This run uses the ASAP7 PDK with modified .lib files. The gates' delay, capacitance and power values were changed, so the results differ from those of the original ASAP7. The other PDK files (.lef, .gds, wire RC) are unchanged.

[src/rtl/button_detector_multi.sv]
// button_detector_multi: multi-channel push-button conditioner.
// Each raw button line is synchronised, debounced on a shared sample tick and
// then fed to a per-channel hold FSM that generates long-press and
// auto-repeat pulses.
//
// Ports:
//   clk           system clock (only clock)
//   rst           synchronous, active-high reset
//   in_button     raw asynchronous button inputs, active-high
//   level         debounced button level
//   rising_edge   1-cycle pulse when level goes 0->1
//   falling_edge  1-cycle pulse when level goes 1->0
//   both_edge     rising_edge | falling_edge
//   long_press    1-cycle pulse when a press has lasted LONG_CNT ticks
//   repeat_pulse  1-cycle pulse every REPEAT_CNT ticks after long_press while held
module button_detector_multi #(
   parameter int unsigned NUM_BTN    = 4,
   parameter int unsigned TICK_DIV   = 100_000,
   parameter int unsigned STABLE_CNT = 8,
   parameter int unsigned LONG_CNT   = 1000,
   parameter int unsigned REPEAT_CNT = 200
) (
   input  logic               clk,
   input  logic               rst,
   input  logic [NUM_BTN-1:0] in_button,
   output logic [NUM_BTN-1:0] level,
   output logic [NUM_BTN-1:0] rising_edge,
   output logic [NUM_BTN-1:0] falling_edge,
   output logic [NUM_BTN-1:0] both_edge,
   output logic [NUM_BTN-1:0] long_press,
   output logic [NUM_BTN-1:0] repeat_pulse
);

   localparam int unsigned TW      = $clog2(TICK_DIV + 1);
   localparam int unsigned SW      = $clog2(STABLE_CNT + 1);
   localparam int unsigned HoldMax = (LONG_CNT > REPEAT_CNT) ? LONG_CNT : REPEAT_CNT;
   localparam int unsigned HW      = $clog2(HoldMax + 1);

   localparam logic [TW-1:0] TickLast   = TW'(TICK_DIV - 1);
   localparam logic [SW-1:0] StableLast = SW'(STABLE_CNT - 1);
   localparam logic [HW-1:0] LongVal    = HW'(LONG_CNT);
   localparam logic [HW-1:0] RepeatVal  = HW'(REPEAT_CNT);

   typedef enum logic [1:0] {StIdle, StHeld, StRepeat} hold_st_e;

   logic [TW-1:0]      tick_cnt_q, tick_cnt_d;
   logic               tick;
   logic [NUM_BTN-1:0] sync1_q, sync2_q;
   logic [NUM_BTN-1:0] level_q, level_d;
   logic [NUM_BTN-1:0] rise_q, rise_d;
   logic [NUM_BTN-1:0] fall_q, fall_d;
   logic [NUM_BTN-1:0] long_q, long_d;
   logic [NUM_BTN-1:0] rep_q, rep_d;
   logic [SW-1:0]      stable_q [NUM_BTN];
   logic [SW-1:0]      stable_d [NUM_BTN];
   logic [HW-1:0]      hold_q   [NUM_BTN];
   logic [HW-1:0]      hold_d   [NUM_BTN];
   hold_st_e           st_q     [NUM_BTN];
   hold_st_e           st_d     [NUM_BTN];

   always_comb begin
      tick       = (tick_cnt_q == TickLast);
      tick_cnt_d = tick ? '0 : tick_cnt_q + TW'(1);

      for (int i = 0; i < int'(NUM_BTN); i++) begin
         level_d[i]  = level_q[i];
         stable_d[i] = stable_q[i];
         hold_d[i]   = hold_q[i];
         st_d[i]     = st_q[i];
         long_d[i]   = 1'b0;
         rep_d[i]    = 1'b0;

         // Any matching sample restarts the stability count.
         if (tick) begin
            if (sync2_q[i] == level_q[i]) begin
               stable_d[i] = '0;
            end else if (stable_q[i] == StableLast) begin
               level_d[i]  = ~level_q[i];
               stable_d[i] = '0;
            end else begin
               stable_d[i] = stable_q[i] + SW'(1);
            end
         end

         rise_d[i] = level_d[i] & ~level_q[i];
         fall_d[i] = ~level_d[i] & level_q[i];

         // A release wins over any pulse due on the same tick.
         if (fall_d[i]) begin
            st_d[i]   = StIdle;
            hold_d[i] = '0;
         end else begin
            unique case (st_q[i])
               StIdle: begin
                  hold_d[i] = '0;
                  if (rise_d[i]) st_d[i] = StHeld;
               end
               StHeld: begin
                  if (tick) begin
                     if ((hold_q[i] + HW'(1)) == LongVal) begin
                        long_d[i] = 1'b1;
                        hold_d[i] = '0;
                        st_d[i]   = StRepeat;
                     end else begin
                        hold_d[i] = hold_q[i] + HW'(1);
                     end
                  end
               end
               StRepeat: begin
                  if (tick) begin
                     if ((hold_q[i] + HW'(1)) == RepeatVal) begin
                        rep_d[i]  = 1'b1;
                        hold_d[i] = '0;
                     end else begin
                        hold_d[i] = hold_q[i] + HW'(1);
                     end
                  end
               end
               default: begin
                  st_d[i]   = StIdle;
                  hold_d[i] = '0;
               end
            endcase
         end
      end
   end

   always_ff @(posedge clk) begin
      if (rst) begin
         tick_cnt_q <= '0;
         sync1_q    <= '0;
         sync2_q    <= '0;
         level_q    <= '0;
         rise_q     <= '0;
         fall_q     <= '0;
         long_q     <= '0;
         rep_q      <= '0;
         for (int i = 0; i < int'(NUM_BTN); i++) begin
            stable_q[i] <= '0;
            hold_q[i]   <= '0;
            st_q[i]     <= StIdle;
         end
      end else begin
         tick_cnt_q <= tick_cnt_d;
         sync1_q    <= in_button;
         sync2_q    <= sync1_q;
         level_q    <= level_d;
         rise_q     <= rise_d;
         fall_q     <= fall_d;
         long_q     <= long_d;
         rep_q      <= rep_d;
         for (int i = 0; i < int'(NUM_BTN); i++) begin
            stable_q[i] <= stable_d[i];
            hold_q[i]   <= hold_d[i];
            st_q[i]     <= st_d[i];
         end
      end
   end

   assign level        = level_q;
   assign rising_edge  = rise_q;
   assign falling_edge = fall_q;
   assign both_edge    = rise_q | fall_q;
   assign long_press   = long_q;
   assign repeat_pulse = rep_q;

endmodule

[config.mk]
export PLATFORM = asap7
export DESIGN_NAME = button_detector_multi
export DESIGN_NICKNAME = d
export VERILOG_FILES = /design/src/rtl/button_detector_multi.sv
export SDC_FILE = /design/constraint.sdc
export NUM_CORES = 1
export LEC_CHECK = 0
export BUFFER_PORTS_ARGS = -buffer_cell BUFx3_ASAP7_75t_R
export CORE_MARGIN = 2.5
export CORE_UTILIZATION = 40
export CORNER = TC
export DETAILED_ROUTE_END_ITERATION = 12
export PLACE_DENSITY_LB_ADDON = 0.25
export SETUP_SLACK_MARGIN = 15.0
export SYNTH_ARGS = -nofsm -noshare
export SYNTH_HDL_FRONTEND = slang
export SYNTH_SLANG_ARGS = --single-unit
export TC_NLDM_LIB_FILES = /design/modified/asap7sc7p5t_AO_RVT_TT_nldm_211120.lib /design/modified/asap7sc7p5t_INVBUF_RVT_TT_nldm_220122.lib /design/modified/asap7sc7p5t_OA_RVT_TT_nldm_211120.lib /design/modified/asap7sc7p5t_SIMPLE_RVT_TT_nldm_211120.lib /design/modified/asap7sc7p5t_SEQ_RVT_TT_nldm_220123.lib
[constraint.sdc]
# times in ps, capacitances in fF
create_clock -name clk -period 525 [get_ports clk]
set_clock_uncertainty 5 [all_clocks]
set_input_delay 105 -clock clk [delete_from_list [all_inputs] [get_ports clk]]
set_output_delay 105 -clock clk [all_outputs]
set_load 5 [all_outputs]
[asap7_excerpts/config.mk]
# Some lines of asap7/config.mk
# The design's config.mk overrides what is set with ?=.
export DONT_USE_CELLS          = *x1p*_ASAP7* *xp*_ASAP7*
export DONT_USE_CELLS          += SDF* ICG*
export IO_PLACER_H             ?= M4
export IO_PLACER_V             ?= M5
export MIN_ROUTING_LAYER       ?= M2
export MIN_CLK_ROUTING_LAYER   ?= M4
export MAX_ROUTING_LAYER       ?= M7
[asap7_excerpts/tech.lef]
# Some lines of asap7/lef/asap7_tech_1x_201209.lef
LAYER M2
  TYPE ROUTING ;
  DIRECTION HORIZONTAL ;
  WIDTH 0.018 ;
  PITCH 0.045 0.036 ;
END M2
LAYER M3
  TYPE ROUTING ;
  DIRECTION VERTICAL ;
  PITCH 0.036 ;
  WIDTH 0.018 ;
END M3
LAYER M4
  TYPE ROUTING ;
  DIRECTION HORIZONTAL ;
  PITCH 0.048 ;
  WIDTH 0.024 ;
END M4
LAYER M5
  TYPE ROUTING ;
  DIRECTION VERTICAL ;
  PITCH 0.048 ;
  WIDTH 0.024 ;
END M5
LAYER M6
  TYPE ROUTING ;
  DIRECTION HORIZONTAL ;
  PITCH 0.064 ;
  WIDTH 0.032 ;
END M6
LAYER M7
  TYPE ROUTING ;
  DIRECTION VERTICAL ;
  PITCH 0.064 ;
  WIDTH 0.032 ;
  TYPE ROUTING ;
  DIRECTION VERTICAL ;
END M7
# Some lines of asap7/lef/asap7sc7p5t_28_R_1x_220121a.lef
SITE asap7sc7p5t
  CLASS CORE ;
  SIZE 0.054 BY 0.270 ;
END asap7sc7p5t
[asap7_excerpts/setRC.tcl]
# Some lines of asap7/setRC.tcl
# Resistance in kohm and capacitance in fF, per um of wire. Final timing uses extracted values instead.
set_layer_rc -layer M2 -resistance 4.62311E-02 -capacitance 1.84542E-01
set_layer_rc -layer M3 -resistance 3.63251E-02 -capacitance 1.53955E-01
set_layer_rc -layer M4 -resistance 2.03083E-02 -capacitance 1.89434E-01
set_layer_rc -layer M5 -resistance 1.93005E-02 -capacitance 1.71593E-01
set_layer_rc -layer M6 -resistance 1.18619E-02 -capacitance 1.76146E-01
set_layer_rc -layer M7 -resistance 1.25311E-02 -capacitance 1.47030E-01
set_wire_rc -signal -resistance 3.23151E-02 -capacitance 1.73323E-01
set_wire_rc -clock -resistance 5.13971E-02 -capacitance 1.44549E-01
[asap7_excerpts/modified/cells.lib]
/* modified .lib (not the original values) */
/* An excerpt, not the whole library; the values are the modified ones that the flow read. It holds,
   for a selection of cell families, the type with the most instances after synthesis of the first
   run. Some cells of the worst setup path after synthesis of the first run are included. Some of
   that path's arcs have their delay table, with only the index points near the path's slews and
   loads. Of an arc's conditions, only those that set its delay on the path are kept. Further tables
   are examples, with their first few index points only. Units and nominal conditions, the same in
   each file, are given once. Other cells, attributes and tables are omitted. */
/* /design/modified/asap7sc7p5t_AO_RVT_TT_nldm_211120.lib (modified) */
library (asap7sc7p5t_AO_RVT_TT_nldm_211120) {
  delay_model : table_lookup;
  capacitive_load_unit (1,ff);
  leakage_power_unit : "1pW";
  time_unit : "1ps";
  voltage_unit : "1V";
  nom_voltage : 0.7;
  lu_table_template (delay_template_7x7_x1) {
    variable_1 : input_net_transition;
    variable_2 : total_output_net_capacitance;
  }
  cell (AO21x1_ASAP7_75t_R) {
    area : 0.08748;
    leakage_power () {
      value : 69.1598;
    }
    pin (Y) {
      direction : output;
      function : "(A1 * A2) + (B)";
      max_capacitance : 46.08;
      timing () {
        related_pin : "A1";
        timing_sense : positive_unate;
        timing_type : combinational;
        cell_rise (delay_template_7x7_x1) {
          index_1 ("5, 10");
          index_2 ("0.72, 1.44, 2.88");
          values ( \
            "21.3722, 25.567, 33.1894", \
            "22.7923, 26.9851, 34.6005" \
          );
        }
      }
    }
    pin (A1) {
      direction : input;
      capacitance : 0.67279;
    }
    pin (A2) {
      direction : input;
      capacitance : 0.689724;
    }
    pin (B) {
      direction : input;
      capacitance : 0.690592;
    }
  }
}
/* /design/modified/asap7sc7p5t_INVBUF_RVT_TT_nldm_220122.lib (modified) */
library (asap7sc7p5t_INVBUF_RVT_TT_nldm_211120) {
  lu_table_template (delay_template_7x7_x1) {
    variable_1 : input_net_transition;
    variable_2 : total_output_net_capacitance;
  }
  cell (BUFx2_ASAP7_75t_R) {
    area : 0.0729;
    leakage_power () {
      value : 143.247;
    }
    pin (Y) {
      direction : output;
      function : "A";
      max_capacitance : 92.16;
    }
    pin (A) {
      direction : input;
      capacitance : 0.59305;
    }
  }
  cell (BUFx3_ASAP7_75t_R) {
    area : 0.08748;
    pin (Y) {
      direction : output;
      function : "A";
      max_capacitance : 92.16;
      timing () {
        related_pin : "A";
        timing_sense : positive_unate;
        timing_type : combinational;
        cell_fall (delay_template_7x7_x1) {
          index_1 ("5, 10, 20");
          index_2 ("2.88, 5.76, 11.52");
          values ( \
            "19.81, 23.7567, 30.7392", \
            "21.5947, 25.5398, 32.546", \
            "25.4482, 29.3714, 36.1999" \
          );
        }
      }
    }
    pin (A) {
      direction : input;
      capacitance : 0.698845;
    }
  }
  cell (INVx1_ASAP7_75t_R) {
    area : 0.04374;
    leakage_power () {
      value : 52.182;
    }
    pin (Y) {
      direction : output;
      function : "!A";
      max_capacitance : 46.08;
      timing () {
        related_pin : "A";
        timing_sense : negative_unate;
        timing_type : combinational;
        cell_rise (delay_template_7x7_x1) {
          index_1 ("5, 10");
          index_2 ("0.72, 1.44");
          values ( \
            "6.90715, 9.84125", \
            "8.69936, 11.6159" \
          );
        }
      }
    }
    pin (A) {
      direction : input;
      capacitance : 0.576533;
    }
  }
}
/* /design/modified/asap7sc7p5t_OA_RVT_TT_nldm_211120.lib (modified) */
library (asap7sc7p5t_OA_RVT_TT_nldm_211120) {
  lu_table_template (delay_template_7x7_x1) {
    variable_1 : input_net_transition;
    variable_2 : total_output_net_capacitance;
  }
  cell (OA31x2_ASAP7_75t_R) {
    area : 0.2187;
    pin (Y) {
      direction : output;
      function : "(A1 * B1) + (A2 * B1) + (A3 * B1)";
      max_capacitance : 92.16;
      timing () {
        related_pin : "A3";
        timing_sense : positive_unate;
        timing_type : combinational;
        cell_fall (delay_template_7x7_x1) {
          index_1 ("20, 40");
          index_2 ("2.88, 5.76, 11.52");
          values ( \
            "52.9007, 62.7385, 79.9018", \
            "61.7665, 71.6935, 88.9425" \
          );
        }
      }
    }
    pin (A1) {
      direction : input;
      capacitance : 1.02284;
    }
    pin (A2) {
      direction : input;
      capacitance : 1.02813;
    }
    pin (A3) {
      direction : input;
      capacitance : 1.23382;
    }
    pin (B1) {
      direction : input;
      capacitance : 0.582088;
    }
  }
  cell (OAI21x1_ASAP7_75t_R) {
    area : 0.11664;
    leakage_power () {
      value : 145.688;
    }
    pin (Y) {
      direction : output;
      function : "(!A1 * !A2) + (!B)";
      max_capacitance : 46.08;
    }
    pin (A1) {
      direction : input;
      capacitance : 1.29038;
    }
    pin (A2) {
      direction : input;
      capacitance : 1.1049;
    }
    pin (B) {
      direction : input;
      capacitance : 1.4508;
    }
  }
}
/* /design/modified/asap7sc7p5t_SIMPLE_RVT_TT_nldm_211120.lib (modified) */
library (asap7sc7p5t_SIMPLE_RVT_TT_nldm_211120) {
  lu_table_template (delay_template_7x7_x1) {
    variable_1 : input_net_transition;
    variable_2 : total_output_net_capacitance;
  }
  power_lut_template (power_template_7x7_x1) {
    variable_1 : input_transition_time;
    variable_2 : total_output_net_capacitance;
  }
  cell (AND3x1_ASAP7_75t_R) {
    area : 0.08748;
    leakage_power () {
      value : 83.6308;
    }
    pin (Y) {
      direction : output;
      function : "(A * B * C)";
      max_capacitance : 46.08;
      internal_power () {
        related_pin : "C";
        rise_power (power_template_7x7_x1) {
          index_1 ("5, 10");
          index_2 ("0.72, 1.44, 2.88");
          values ( \
            "0.155763, 0.162557, 0.16986", \
            "0.150641, 0.157124, 0.164471" \
          );
        }
      }
    }
    pin (A) {
      direction : input;
      capacitance : 0.731296;
    }
    pin (B) {
      direction : input;
      capacitance : 0.685739;
    }
    pin (C) {
      direction : input;
      capacitance : 0.68484;
    }
  }
  cell (AND3x2_ASAP7_75t_R) {
    area : 0.10206;
    pin (Y) {
      direction : output;
      function : "(A * B * C)";
      max_capacitance : 92.16;
      timing () {
        related_pin : "B";
        timing_sense : positive_unate;
        timing_type : combinational;
        cell_rise (delay_template_7x7_x1) {
          index_1 ("5, 10, 20");
          index_2 ("1.44, 2.88, 5.76");
          values ( \
            "29.5782, 34.0538, 41.4951", \
            "30.8031, 35.2879, 42.7308", \
            "33.2635, 37.7293, 45.1656" \
          );
        }
      }
    }
    pin (A) {
      direction : input;
      capacitance : 0.732168;
    }
    pin (B) {
      direction : input;
      capacitance : 0.682998;
    }
    pin (C) {
      direction : input;
      capacitance : 0.724301;
    }
  }
  cell (NAND2x1_ASAP7_75t_R) {
    area : 0.08748;
    leakage_power () {
      value : 94.8849;
    }
    pin (Y) {
      direction : output;
      function : "(!A) + (!B)";
      max_capacitance : 46.08;
      timing () {
        related_pin : "A";
        timing_sense : negative_unate;
        timing_type : combinational;
        cell_rise (delay_template_7x7_x1) {
          index_1 ("5, 10");
          index_2 ("0.72, 1.44, 2.88");
          values ( \
            "15.877, 20.4122, 29.2579", \
            "18.5015, 23.1856, 32.0018" \
          );
        }
      }
      internal_power () {
        related_pin : "B";
        rise_power (power_template_7x7_x1) {
          index_1 ("5, 10");
          index_2 ("0.72, 1.44, 2.88");
          values ( \
            "0.219101, 0.227817, 0.234876", \
            "0.210482, 0.21731, 0.225209" \
          );
        }
      }
    }
    pin (A) {
      direction : input;
      capacitance : 0.940674;
    }
    pin (B) {
      direction : input;
      capacitance : 0.940814;
    }
  }
  cell (NOR2x1_ASAP7_75t_R) {
    area : 0.08748;
    leakage_power () {
      value : 51.6996;
    }
    pin (Y) {
      direction : output;
      function : "(!A * !B)";
      max_capacitance : 46.08;
      timing () {
        related_pin : "A";
        timing_sense : negative_unate;
        timing_type : combinational;
        cell_rise (delay_template_7x7_x1) {
          index_1 ("5, 10");
          index_2 ("0.72, 1.44");
          values ( \
            "9.78094, 12.7377", \
            "11.3655, 14.3456" \
          );
        }
      }
    }
    pin (A) {
      direction : input;
      capacitance : 1.06144;
    }
    pin (B) {
      direction : input;
      capacitance : 1.07821;
    }
  }
  cell (OR3x1_ASAP7_75t_R) {
    area : 0.08748;
    leakage_power () {
      value : 98.7865;
    }
    pin (Y) {
      direction : output;
      function : "(A) + (B) + (C)";
      max_capacitance : 46.08;
    }
    pin (A) {
      direction : input;
      capacitance : 0.786707;
    }
    pin (B) {
      direction : input;
      capacitance : 0.735572;
    }
    pin (C) {
      direction : input;
      capacitance : 0.735953;
    }
  }
  cell (OR5x2_ASAP7_75t_R) {
    area : 0.13122;
    pin (Y) {
      direction : output;
      function : "(A) + (B) + (C) + (D) + (E)";
      max_capacitance : 92.16;
      timing () {
        related_pin : "E";
        timing_sense : positive_unate;
        timing_type : combinational;
        cell_fall (delay_template_7x7_x1) {
          index_1 ("20, 40");
          index_2 ("1.44, 2.88, 5.76");
          values ( \
            "67.5518, 73.5377, 82.8641", \
            "71.2071, 77.1979, 86.5409" \
          );
        }
      }
    }
    pin (A) {
      direction : input;
      capacitance : 0.68775;
    }
    pin (B) {
      direction : input;
      capacitance : 0.624406;
    }
    pin (C) {
      direction : input;
      capacitance : 0.621953;
    }
    pin (D) {
      direction : input;
      capacitance : 0.623972;
    }
    pin (E) {
      direction : input;
      capacitance : 0.673237;
    }
  }
  cell (XNOR2x2_ASAP7_75t_R) {
    area : 0.16038;
    leakage_power () {
      value : 163.211;
    }
    pin (Y) {
      direction : output;
      function : "(A * B) + (!A * !B)";
      max_capacitance : 92.16;
    }
    pin (A) {
      direction : input;
      capacitance : 1.29363;
    }
    pin (B) {
      direction : input;
      capacitance : 1.25066;
    }
  }
  cell (XOR2x2_ASAP7_75t_R) {
    area : 0.16038;
    pin (Y) {
      direction : output;
      function : "(A * !B) + (!A * B)";
      max_capacitance : 92.16;
      timing () {
        related_pin : "B";
        timing_sense : negative_unate;
        timing_type : combinational;
        when : "A";
        cell_rise (delay_template_7x7_x1) {
          index_1 ("20, 40");
          index_2 ("1.44, 2.88, 5.76");
          values ( \
            "56.9865, 62.7095, 72.5384", \
            "65.8597, 71.6821, 81.5047" \
          );
        }
      }
    }
    pin (A) {
      direction : input;
      capacitance : 1.22471;
    }
    pin (B) {
      direction : input;
      capacitance : 1.2928;
    }
  }
}
/* /design/modified/asap7sc7p5t_SEQ_RVT_TT_nldm_220123.lib (modified) */
library (asap7sc7p5t_SEQ_RVT_TT_nldm_220123) {
  lu_table_template (delay_template_7x7) {
    variable_1 : input_net_transition;
    variable_2 : total_output_net_capacitance;
  }
  power_lut_template (passive_power_template_7x1) {
    variable_1 : input_transition_time;
  }
  cell (DFFHQNx1_ASAP7_75t_R) {
    area : 0.2916;
    leakage_power () {
      value : 209.061;
    }
    pin (QN) {
      direction : output;
      function : "IQN";
      max_capacitance : 46.08;
      timing () {
        related_pin : "CLK";
        timing_sense : non_unate;
        timing_type : rising_edge;
        cell_fall (delay_template_7x7) {
          index_1 ("5, 10");
          index_2 ("1.44, 2.88, 5.76");
          values ( \
            "51.1354, 59.5343, 72.0849", \
            "52.8902, 61.2899, 73.8409" \
          );
        }
      }
    }
    pin (CLK) {
      direction : input;
      capacitance : 0.493725;
      internal_power () {
        when : "(!D * !QN)";
        fall_power (passive_power_template_7x1) {
          index_1 ("5, 10, 20");
          values ( \
            "0.700081, 0.695894, 0.688697" \
          );
        }
      }
    }
    pin (D) {
      direction : input;
      capacitance : 0.581175;
    }
    ff (IQN,IQNN) {
      clocked_on : "CLK";
      next_state : "!D";
    }
  }
}
Results with the modified .lib:
======== Word-level counts from Yosys, hierarchy flattened ========
Memories as Yosys holds them, arrays and structs flattened.
Cells that the tools add are included.
storage, ports and cells
  RAM bits ................................ 64
  register bits ........................... 45
  logic and storage cells ................. 193
  memories ................................ 3
  output and inout bits ................... 24
  input bits .............................. 6
memory list
  name      depth  width  rd ports  clocked after memory_dff  wr ports  RTL line  source
  hold_q    4      10     4         0                         4         56        logic [HW-1:0] hold_q [NUM_BTN];
  stable_q  4      4      4         0                         4         54        logic [SW-1:0] stable_q [NUM_BTN];
  st_q      4      2      4         0                         4         58        hold_st_e st_q [NUM_BTN];
operators by class
  $add $sub $neg .......................... 9
  eq/ne operators ......................... 25
  reduce and logical (&&, ||, !) cells .... 13
  bitwise gates (word level) .............. 38
  muxes and demuxes ....................... 91
operators with widths
  kind                                                               number
  10-bit 2-to-1 mux                                                  24
  10-bit one-hot mux with 2 select lines                             4
  4-bit 2-to-1 mux                                                   16
  10-bit by 1-bit adder with 10-bit output (second input constant)   4
  10-bit == test (second input constant)                             4
  10-bit by 8-bit == test with 1-bit output (second input constant)  4
  2-bit 2-to-1 mux                                                   20
  4-bit OR reduction                                                 8
  2-bit one-hot mux with 3 select lines                              4
  1-bit 2-to-1 mux                                                   23
  17-bit by 1-bit adder with 17-bit output (second input constant)   1
  17-bit == test (second input constant)                             1
  1-bit inverter                                                     17
  4-bit by 1-bit adder with 4-bit output (second input constant)     4
  4-bit by 3-bit == test with 1-bit output (second input constant)   4
  1-bit OR                                                           12
  1-bit AND                                                          8
  2-bit by 1-bit == test with 1-bit output (second input constant)   4
  2-bit == test (second input constant)                              4
  2-bit zero test                                                    4
  1-bit == test                                                      4
  4-bit OR                                                           1
  2-bit OR reduction                                                 1

======== Logic depth before layout (Yosys ltp) ========
Gate-level depths: netlist of the first run.
  word-level depth ........................ 9
  depth in mapped cells ................... 9
  mapped depth without buffers ............ 6

======== Worst setup path before layout of the first run ========
No wires, ideal clock.
  kind .................................... reg-to-reg
  start point ............................. register tick_cnt_q[0]
  end point ............................... memory hold_q[0][7] (netlist bit)
  period minus slack after synthesis ...... 466.6 ps
  setup time .............................. 20.6 ps
  slack ................................... 58.4 ps
  cell stages (with the launch flop) ...... 8
  arrival ................................. 441.1 ps
  cells stage by stage .................... DFFHQNx1 -> OR5x1 -> BUFx3 -> OR5x2 -> OA31x2 -> OR4x1 -> XOR2x2 -> AND3x2
RTL lines
  element                 RTL line  source
  from (decl)             46        logic [TW-1:0] tick_cnt_q, tick_cnt_d;
  from (signal assigned)  144       tick_cnt_q <= tick_cnt_d;
  to (decl)               56

======== The excerpt's cells in the synthesized netlist of the first run ========
instances and area
  cell type         number  area (µm²)
  DFFHQNx1          109     31.784
  INVx1             75      3.280
  AND3x1            55      4.811
  NAND2x1           49      4.287
  AO21x1            37      3.237
  OR3x1             37      3.237
  NOR2x1            31      2.712
  BUFx2             28      2.041
  OAI21x1           24      2.799
  XNOR2x2           11      1.764
  XOR2x2            10      1.604
  OA31x2            3       0.656
  BUFx3             3       0.262
  OR5x2             1       0.131
  AND3x2            1       0.102
  other types (17)  194     20.718
  total             668     83.427

======== Worst setup path after synthesis of the first run, arc by arc ========
No wires, ideal clock.
start of the path
  kind .................................... reg-to-reg
  clock arrival at the launching flip-flop .. 0.0 ps
arcs
  cell type  arc        edge in and out  slew at the input (ps)  fanout  load (fF)  cell delay (ps)  arrival at the output (ps)
  DFFHQNx1   CLK -> QN  rise -> fall     0.0                     5       4.70       65.7             65.7
  OR5x1      A -> Y     fall -> fall     46.9                    1       0.70       53.5             119.2
  BUFx3      A -> Y     fall -> fall     18.6                    9       6.69       30.0             149.1
  OR5x2      E -> Y     fall -> fall     20.6                    4       4.51       78.9             228.0
  OA31x2     A3 -> Y    fall -> fall     36.3                    6       5.53       69.3             297.3
  OR4x1      C -> Y     fall -> fall     45.3                    2       1.95       57.7             355.0
  XOR2x2     B -> Y     fall -> rise     26.5                    1       0.68       56.8             411.8
  AND3x2     B -> Y     rise -> rise     14.5                    1       0.58       29.2             441.1
at the end point
  arrival ................................. 441.1 ps
  required time ........................... 499.4 ps
  slack ................................... 58.4 ps

Results with the modified .lib:
==> impl_table.tex, run 1 <==
\begin{tabular}{lr}
\hline
Metric & Value \\
\hline
\multicolumn{2}{l}{\textbf{Placed design}} \\
Number of I/O port buffers & 29 \\
GP Congestion & 0.5412 \\
Detail Placement HPWL & 1.083 mm \\
Number of instances in the placed design & 776 \\
\multicolumn{2}{l}{\textbf{GRT}} \\
Total overflow reported by the global router & 0 \\
Total routing resource utilization after global routing & 0.04577 \\
Largest net degree at the start of global routing & 37 \\
Global-route wire length before repair & 2.396 mm \\
Via count of the first global-routing pass & 5248 \\
\multicolumn{2}{l}{\textbf{Route}} \\
M2 routed wirelength after detailed routing & 628 um \\
Routed via count divided by cell count & 7.254 \\
Total wirelength of the detailed-routed design & 1.457 mm \\
\# DRC & 0 \\
M4 Wirelength & 76 um \\
Starting DRT DRC Count & 55 \\
Detailed-router iteration count before antenna repair & 4 \\
Average routed wire per standard cell & 1.840 um \\
Count of nets left with antenna violations after detail routing & 0 \\
Routed via count & 5745 \\
Detailed-routed wire length on M3 & 728 um \\
\multicolumn{2}{l}{\textbf{Critical path}} \\
Worst setup path class & flop to flop \\
Buf+Inv Stages, Crit Path & 3 \\
Crit path arrival time & 531 ps \\
Delay-heaviest family, CP & compound AO/OA/AOI/OAI gates \\
Nature of the critical path startpoint & flop \\
Required time worst endpoint & 587 ps \\
Chain of cells forming the critical path & OR5x1, BUFx3, INVx1, AND4x1, BUFx6f, AOI21x1, OA211x2 \\
Crit path from & tick\_cnt\_q[0] \\
Instance count on the critical path & 7 \\
Critical Path End & st\_q[3][0] \\
Crit-path max cell delay & 108 ps \\
CP max-delay cell & OA211x2\_ASAP7\_75t\_R \\
Number of cells on the worst reg-to-reg path & 7 \\
Crit Reg-Reg Endpoint & st\_q[3][0] \\
Largest fanout on the critical path & 36 \\
Worst reg2reg startpoint & tick\_cnt\_q[0] \\
R2r setup slk & 55 ps \\
Element type at the critical path end & flop \\
\multicolumn{2}{l}{\textbf{Logic synthesis}} \\
Synthesis Warnings & 1 \\
Combinational family with the most area after synthesis & simple AND/OR/NAND/NOR gates \\
XOR/XNOR Fraction of Synth Area & 0.04037 \\
Syn Inst Count & 668 \\
Main synth FF type & DFFHQNx1\_ASAP7\_75t\_R \\
Flop and latch count out of synthesis & 109 \\
Count of distinct cell types in the synthesized netlist & 32 \\
Area fraction in and, or, nand and nor cells after synthesis & 0.3380 \\
Adder-cell share of the synthesized area & 0 \\
Net Count, Synth & 674 \\
Largest area contributor in the netlist & DFFHQNx1\_ASAP7\_75t\_R \\
Share of the synthesized area in the top cell type & 0.3810 \\
Async S/R FF share, synth & 0 \\
Seq/Total Area, Yosys & 0.3810 \\
Mapped cell area & 83.43 um2 \\
Post-Synthesis Mean Instance Area & 0.1249 um2 \\
Largest cells by area after synthesis & DFFHQNx1\_ASAP7\_75t\_R 38\%, AND3x1\_ASAP7\_75t\_R 5.8\%, NAND2x1\_ASAP7\_75t\_R 5.1\%, INVx1\_ASAP7\_75t\_R 3.9\%, AO21x1\_ASAP7\_75t\_R 3.9\% \\
Complex-gate fraction of the synthesized area & 0.1737 \\
\multicolumn{2}{l}{\textbf{Timing}} \\
RSZ-0062 raised after global routing & false \\
Worst relative slew slack & 0.3956 \\
Fin crit share & 0.8945 \\
Fmax & 2129 MHz \\
Hold violation total from the final report & 0 \\
Final min period & 469.6 ps \\
Final setup fails & 0 \\
Sum of negative setup slack & 0 ps \\
Worst slew pin tran & 193.4 ps \\
Hold Worst Slack & 41.57 ps \\
Final number of max-transition violations & 0 \\
\multicolumn{2}{l}{\textbf{Clock network}} \\
Clock insertion delay at the later pin of the skew report & 73 ps \\
Clock transition time at the flip-flop clock pins of the worst setup and hold paths & 34 ps \\
CTS HTree Levels & 3 \\
Number of buffers created by CTS & 9 \\
Clk sinks & 109 \\
Maximum buffer depth of the clock tree & 2 \\
Number of cells upsized or downsized after cts & 0 \\
Count of hold buffers inserted by post-cts repair & 0 \\
Cell chosen for the clock root & BUFx4\_ASAP7\_75t\_R \\
TritonCTS clock tree & built \\
Buffer count from post-CTS setup fixing & 0 \\
\multicolumn{2}{l}{\textbf{Run}} \\
Max-Cap Viols & 0 \\
\multicolumn{2}{l}{\textbf{Floorplan}} \\
Number of top-level pins & 30 \\
Num rows & 52 \\
Starting density of the core & 0.4137 \\
Die Y & 19.44 um \\
Area of the die & 378.0 um2 \\
Die outline width & 19.44 um \\
Core Footprint & 201.7 um2 \\
\multicolumn{2}{l}{\textbf{Final layout}} \\
Share of layout cells above drive strength 1 & 0.2369 \\
Non-filler cells, final & 792 \\
Layout Utilization & 0.4430 \\
Synth-to-Final Area Change & 7.078\% \\
Final-layout fill cell count & 985 \\
Diodes inserted & 0 \\
Nets@finish & 689 \\
\multicolumn{2}{l}{\textbf{Outcome}} \\
Result of the run & completed \\
\multicolumn{2}{l}{\textbf{Power}} \\
Power density over cell area & 5453 nW/um2 \\
Worst IR drop on VDD & 1493 uV \\
Leakage dissipation & 76.07 nW \\
\multicolumn{2}{l}{\textbf{Min path}} \\
Type of the most critical hold path & input pin to flop \\
\hline
\end{tabular}
-- report_power, final --
| group | internal, mW | total [mW] | leakage, nW | switching (mW) |
|---|---|---|---|---|
| Sequential | 0.299 | 0.301 | 21.8 | 0.00191 |
| Combinational | 0.00626 | 0.0169 | 51.6 | 0.0106 |
| Clock | 0.0873 | 0.169 | 2.72 | 0.0818 |
| Total | 0.393 | 0.487 | 76.1 | 0.0943 |
-- registers in the layout, indices dropped and copies added (netlist names), 8 cells and up --
| register | flops |
|---|---|
| stable_q | 16 |
| st_q | 8 |
| tick_cnt_q | 17 |
| hold_q | 40 |
-- layout by cell type, fill, tap and decap left out, types with 2 or more instances in the layout --
cell | Yosys | final
XNOR2x2_ASAP7_75t_R | 11 | 11
AND4x1_ASAP7_75t_R | 23 | 23
XOR2x2_ASAP7_75t_R | 10 | 10
AND2x2_ASAP7_75t_R | 27 | 27
BUFx3_ASAP7_75t_R | 3 | 33
OR4x1_ASAP7_75t_R | 25 | 25
AOI21x1_ASAP7_75t_R | 25 | 25
BUFx10_ASAP7_75t_R | 0 | 2
NOR2x1_ASAP7_75t_R | 31 | 31
DFFHQNx1_ASAP7_75t_R | 109 | 109
AND5x1_ASAP7_75t_R | 15 | 15
OA31x2_ASAP7_75t_R | 3 | 3
OA21x2_ASAP7_75t_R | 24 | 24
AO32x1_ASAP7_75t_R | 2 | 2
OAI21x1_ASAP7_75t_R | 24 | 24
BUFx4_ASAP7_75t_R | 0 | 9
NAND2x1_ASAP7_75t_R | 49 | 49
OR5x1_ASAP7_75t_R | 7 | 7
INVx1_ASAP7_75t_R | 75 | 77
AND3x1_ASAP7_75t_R | 55 | 55
NOR3x1_ASAP7_75t_R | 6 | 6
BUFx6f_ASAP7_75t_R | 0 | 2
OR2x2_ASAP7_75t_R | 23 | 23
OR3x1_ASAP7_75t_R | 37 | 37
AO21x1_ASAP7_75t_R | 37 | 37
OA211x2_ASAP7_75t_R | 10 | 10
AO31x2_ASAP7_75t_R | 2 | 2
-- cell families after synthesis --
family / count (synthesis)
XOR/XNOR: 21
flip-flops: 109
AND/OR/NAND/NOR: 301
AO/OA/AOI/OAI: 131
buffers and inverters: 106
-- worst register-to-register path, delay by kind of cell, from the launching register on --
kind / cells / stage delay (ps)
buffers and inverters: 3 / 92
flip-flops: 1 / 78
AO/OA/AOI/OAI: 2 / 185
AND/OR/NAND/NOR: 2 / 105
-- metal layers --
metal | global-route usage | share of wire
M2 | 0.1064 | 0.43
M3 | 0.09234 | 0.50
M4 | 0.01078 | 0.052
M5 | 0.01127 | 0.016
M6 | 0 | 0
M7 | 0 | 0
-- stage by stage --
stage / total power, mW / setup slack [ps] / instance area, um2
after floorplan: 0.3295 / 58.37 / 83.43
after global placement: 0.3312 / 72.05 / 87.33
after detailed placement: 0.3314 / 67.59 / 87.33
after CTS: 0.4906 / 65.12 / 89.33
after global routing: 0.4978 / 45.79 / 89.33
final: 0.4871 / 55.40 / 89.33
-- Yosys cell counts, types with 3 or more instances --
cell                    n
DFFHQNx1_ASAP7_75t_R  109
INVx1_ASAP7_75t_R      75
AND3x1_ASAP7_75t_R     55
NAND2x1_ASAP7_75t_R    49
AO21x1_ASAP7_75t_R     37
OR3x1_ASAP7_75t_R      37
NOR2x1_ASAP7_75t_R     31
BUFx2_ASAP7_75t_R      28
AND2x2_ASAP7_75t_R     27
AOI21x1_ASAP7_75t_R    25
OR4x1_ASAP7_75t_R      25
OA21x2_ASAP7_75t_R     24
OAI21x1_ASAP7_75t_R    24
AND4x1_ASAP7_75t_R     23
OR2x2_ASAP7_75t_R      23
AND5x1_ASAP7_75t_R     15
XNOR2x2_ASAP7_75t_R    11
OA211x2_ASAP7_75t_R    10
XOR2x2_ASAP7_75t_R     10
OR5x1_ASAP7_75t_R       7
NOR3x1_ASAP7_75t_R      6
BUFx3_ASAP7_75t_R       3
OA31x2_ASAP7_75t_R      3
-- how the worst min path moves through the flow --
stage                 startpoint    endpoint  depth (start not counted)
global route        in_button[0]  sync1_q[0]                          2
CTS                 in_button[0]  sync1_q[0]                          2
detailed placement    sync1_q[1]  sync2_q[1]                          1
global placement      sync1_q[1]  sync2_q[1]                          1
floorplan             sync1_q[0]  sync2_q[0]                          1
finish              in_button[0]  sync1_q[0]                          2
-- area by class of cell --
type | instances | area (um2) | area share
clock buffer | 13 | 1.823 | 0.02040
clock inverter | 3 | 0.1750 | 0.001959
inverter | 75 | 3.281 | 0.03672
multi-input combinational | 453 | 46.06 | 0.5156
sequential | 109 | 31.78 | 0.3558
tap | 104 | 3.033 | 0.03395
timing repair buffer | 35 | 3.178 | 0.03558
Power figures use the tool's default switching activity.
==> run 2, diff against run 1 <==
--- a/config.mk
+++ b/config.mk
@@ -10,8 +10,7 @@
 export CORE_UTILIZATION = 40
 export CORNER = TC
 export DETAILED_ROUTE_END_ITERATION = 12
-export PLACE_DENSITY_LB_ADDON = 0.25
-export SETUP_SLACK_MARGIN = 15.0
+export PLACE_DENSITY = 0.6
 export SYNTH_ARGS = -nofsm -noshare
 export SYNTH_HDL_FRONTEND = slang
 export SYNTH_SLANG_ARGS = --single-unit
==> constraint.sdc (replaced) <==
# times in ps, capacitances in fF
create_clock -name clk -period 425 [get_ports clk]
set_clock_uncertainty 5 [all_clocks]
set_input_delay 85 -clock clk [delete_from_list [all_inputs] [get_ports clk]]
set_output_delay 85 -clock clk [all_outputs]
set_load 5 [all_outputs]
Results with the modified .lib:
==> run 2 against run 1 <==
Compared with the run above:
- clock power grew 35%
- critical endpoint is now hold_q[0][8]
- critical path depth is the same
- final cell count grew 7.1%
==> impl_table.tex, run 2 (same netlist as run 1, synthesis figures left out) <==
\begin{tabular}{lr}
\hline
Metric & Value \\
\hline
\multicolumn{2}{l}{\textbf{Critical path}} \\
CP max-delay cell & OR5x2\_ASAP7\_75t\_R \\
Crit path arrival time & 474 ps \\
Instance count on the critical path & 7 \\
Crit-path max cell delay & 79 ps \\
Chain of cells forming the critical path & OR5x1, OR5x2, OA31x2, BUFx3, AOI21x1, OA211x2, OA21x2 \\
Required time worst endpoint & 478 ps \\
Element type at the critical path end & flop \\
Buf+Inv Stages, Crit Path & 1 \\
Number of cells on the worst reg-to-reg path & 7 \\
Worst setup path class & flop to flop \\
Largest fanout on the critical path & 5 \\
Delay-heaviest family, CP & compound AO/OA/AOI/OAI gates \\
Nature of the critical path startpoint & flop \\
\multicolumn{2}{l}{\textbf{Floorplan}} \\
Starting density of the core & 0.4137 \\
Die Y & 19.44 um \\
Area of the die & 378.0 um2 \\
Num rows & 52 \\
Die outline width & 19.44 um \\
Number of top-level pins & 30 \\
Core Footprint & 201.7 um2 \\
\multicolumn{2}{l}{\textbf{Placed design}} \\
Pre-CTS WS & 5.116 ps \\
Number of I/O port buffers & 29 \\
Total cell area at the placement stage & 92.03 um2 \\
GP Congestion & 0.5640 \\
Detail Placement HPWL & 1.153 mm \\
\multicolumn{2}{l}{\textbf{Clock network}} \\
Cell chosen for the clock root & BUFx4\_ASAP7\_75t\_R \\
Clock insertion delay at the later pin of the skew report & 74 ps \\
Count of hold buffers inserted by post-cts repair & 0 \\
Number of buffers created by CTS & 9 \\
TritonCTS clock tree & built \\
Clk sinks & 109 \\
CTS HTree Levels & 3 \\
Clock transition time at the flip-flop clock pins of the worst setup and hold paths & 35 ps \\
Maximum buffer depth of the clock tree & 2 \\
\multicolumn{2}{l}{\textbf{GRT}} \\
Total routing resource utilization after global routing & 0.04892 \\
GRT M2 Usage & 0.1102 \\
Global-route wire length before repair & 2.539 mm \\
M3 track demand over resource in global routing & 0.1019 \\
Largest net degree at the start of global routing & 32 \\
Total overflow reported by the global router & 0 \\
Layer carrying the most global-route usage & M2 \\
Via count of the first global-routing pass & 5672 \\
M4 track demand over resource & 0.01332 \\
\multicolumn{2}{l}{\textbf{Power}} \\
Worst IR drop on VDD & 2118 uV \\
Power density over cell area & 6595 nW/um2 \\
Leakage dissipation & 88.30 nW \\
\multicolumn{2}{l}{\textbf{Final layout}} \\
Final-layout fill cell count & 1019 \\
Layout Utilization & 0.4689 \\
Share of layout cells above drive strength 1 & 0.2984 \\
Diodes inserted & 0 \\
Largest Register & hold\_q \\
Biggest registers after layout & hold\_q x40, tick\_cnt\_q x17, stable\_q x16 \\
Nets@finish & 745 \\
Post-layout instance area & 94.57 um2 \\
Commonest cells after routing, fill and taps aside & 109 x DFFHQNx1\_ASAP7\_75t\_R, 89 x BUFx3\_ASAP7\_75t\_R, 76 x INVx1\_ASAP7\_75t\_R, 55 x AND3x1\_ASAP7\_75t\_R, 48 x NAND2x1\_ASAP7\_75t\_R \\
Most common cell after layout, fill and taps aside & DFFHQNx1\_ASAP7\_75t\_R \\
Synth-to-Final Area Change & 13.35\% \\
Flip-flop count of the largest register after layout & 40 \\
\multicolumn{2}{l}{\textbf{Min path}} \\
Type of the most critical hold path & input pin to flop \\
Hold depth & 2 \\
\multicolumn{2}{l}{\textbf{Timing}} \\
Worst relative slew slack & 0.5761 \\
Fmax & 2374 MHz \\
Worst Slack Setup Final & 3.787 ps \\
Final setup fails & 0 \\
Fin crit share & 0.9911 \\
Final min period & 421.2 ps \\
Final number of max-transition violations & 0 \\
RSZ-0062 raised after global routing & true \\
Hold violation total from the final report & 0 \\
Worst slew pin tran & 135.7 ps \\
\multicolumn{2}{l}{\textbf{Route}} \\
Routed via count & 5984 \\
Starting DRT DRC Count & 149 \\
Routed via count divided by cell count & 7.057 \\
Detailed-router iteration count before antenna repair & 4 \\
Average routed wire per standard cell & 1.808 um \\
\# DRC & 0 \\
Total wirelength of the detailed-routed design & 1.533 mm \\
Count of nets left with antenna violations after detail routing & 0 \\
\multicolumn{2}{l}{\textbf{Run}} \\
Max-Cap Viols & 0 \\
\multicolumn{2}{l}{\textbf{Outcome}} \\
Result of the run & completed \\
\hline
\end{tabular}
## run 2: changes by cell type in the layout (fill, tap and decap cells not counted), sizes merged
cell	previous run	this run
BUF	48	104
## run 2: final cells by class
type	instances	area [um2]	share of cell area
clock inverter	3	0.2333	0.002467
multi-input combinational	453	46.13	0.4878
clock buffer	13	1.968	0.02081
inverter	75	3.281	0.03469
sequential	109	31.78	0.3361
timing repair buffer	91	8.136	0.08603
tap	104	3.033	0.03207
## run 2: routing by layer
layer	routed length, um	share of wire
M7	0	0
M6	0	0
M5	19	0.012
M4	80	0.052
M3	780	0.51
M2	652	0.43
## run 2: path summary, 6_finish.rpt
path / startpoint / endpoint / slack [ps]
worst max-delay path: tick_cnt_q[0] / hold_q[0][8] / 4
worst min-delay path: in_button[2] / sync1_q[2] / 20
worst max register to register: tick_cnt_q[0] / hold_q[0][8] / 4
worst min register to register: sync1_q[3] / sync2_q[3] / 42
## run 2: timing repair
item                       in CTS  in global routing
gates resized for setup         1                  1
pin swaps                       0                  3
setup endpoints to repair       4                 11
setup buffers                   0                  3
## run 2: report_power, final
group	switching, mW	internal, mW
Clock	0.108	0.120
Combinational	0.0143	0.00996
Sequential	0.00161	0.369
Total	0.124	0.499
## run 2: per-stage QoR
stage / hold WS, ps / instances / total power, mW / setup TNS [ps]
floorplan: 45.27 / 668 / 0.4070 / -45.07
global placement: 48.30 / 829 / 0.4119 / 0
detailed placement: 48.42 / 829 / 0.4120 / 0
CTS: 17.09 / 845 / 0.6273 / 0
global route: 12.31 / 848 / 0.6374 / -23.99
finish: 19.76 / 848 / 0.6236 / 0
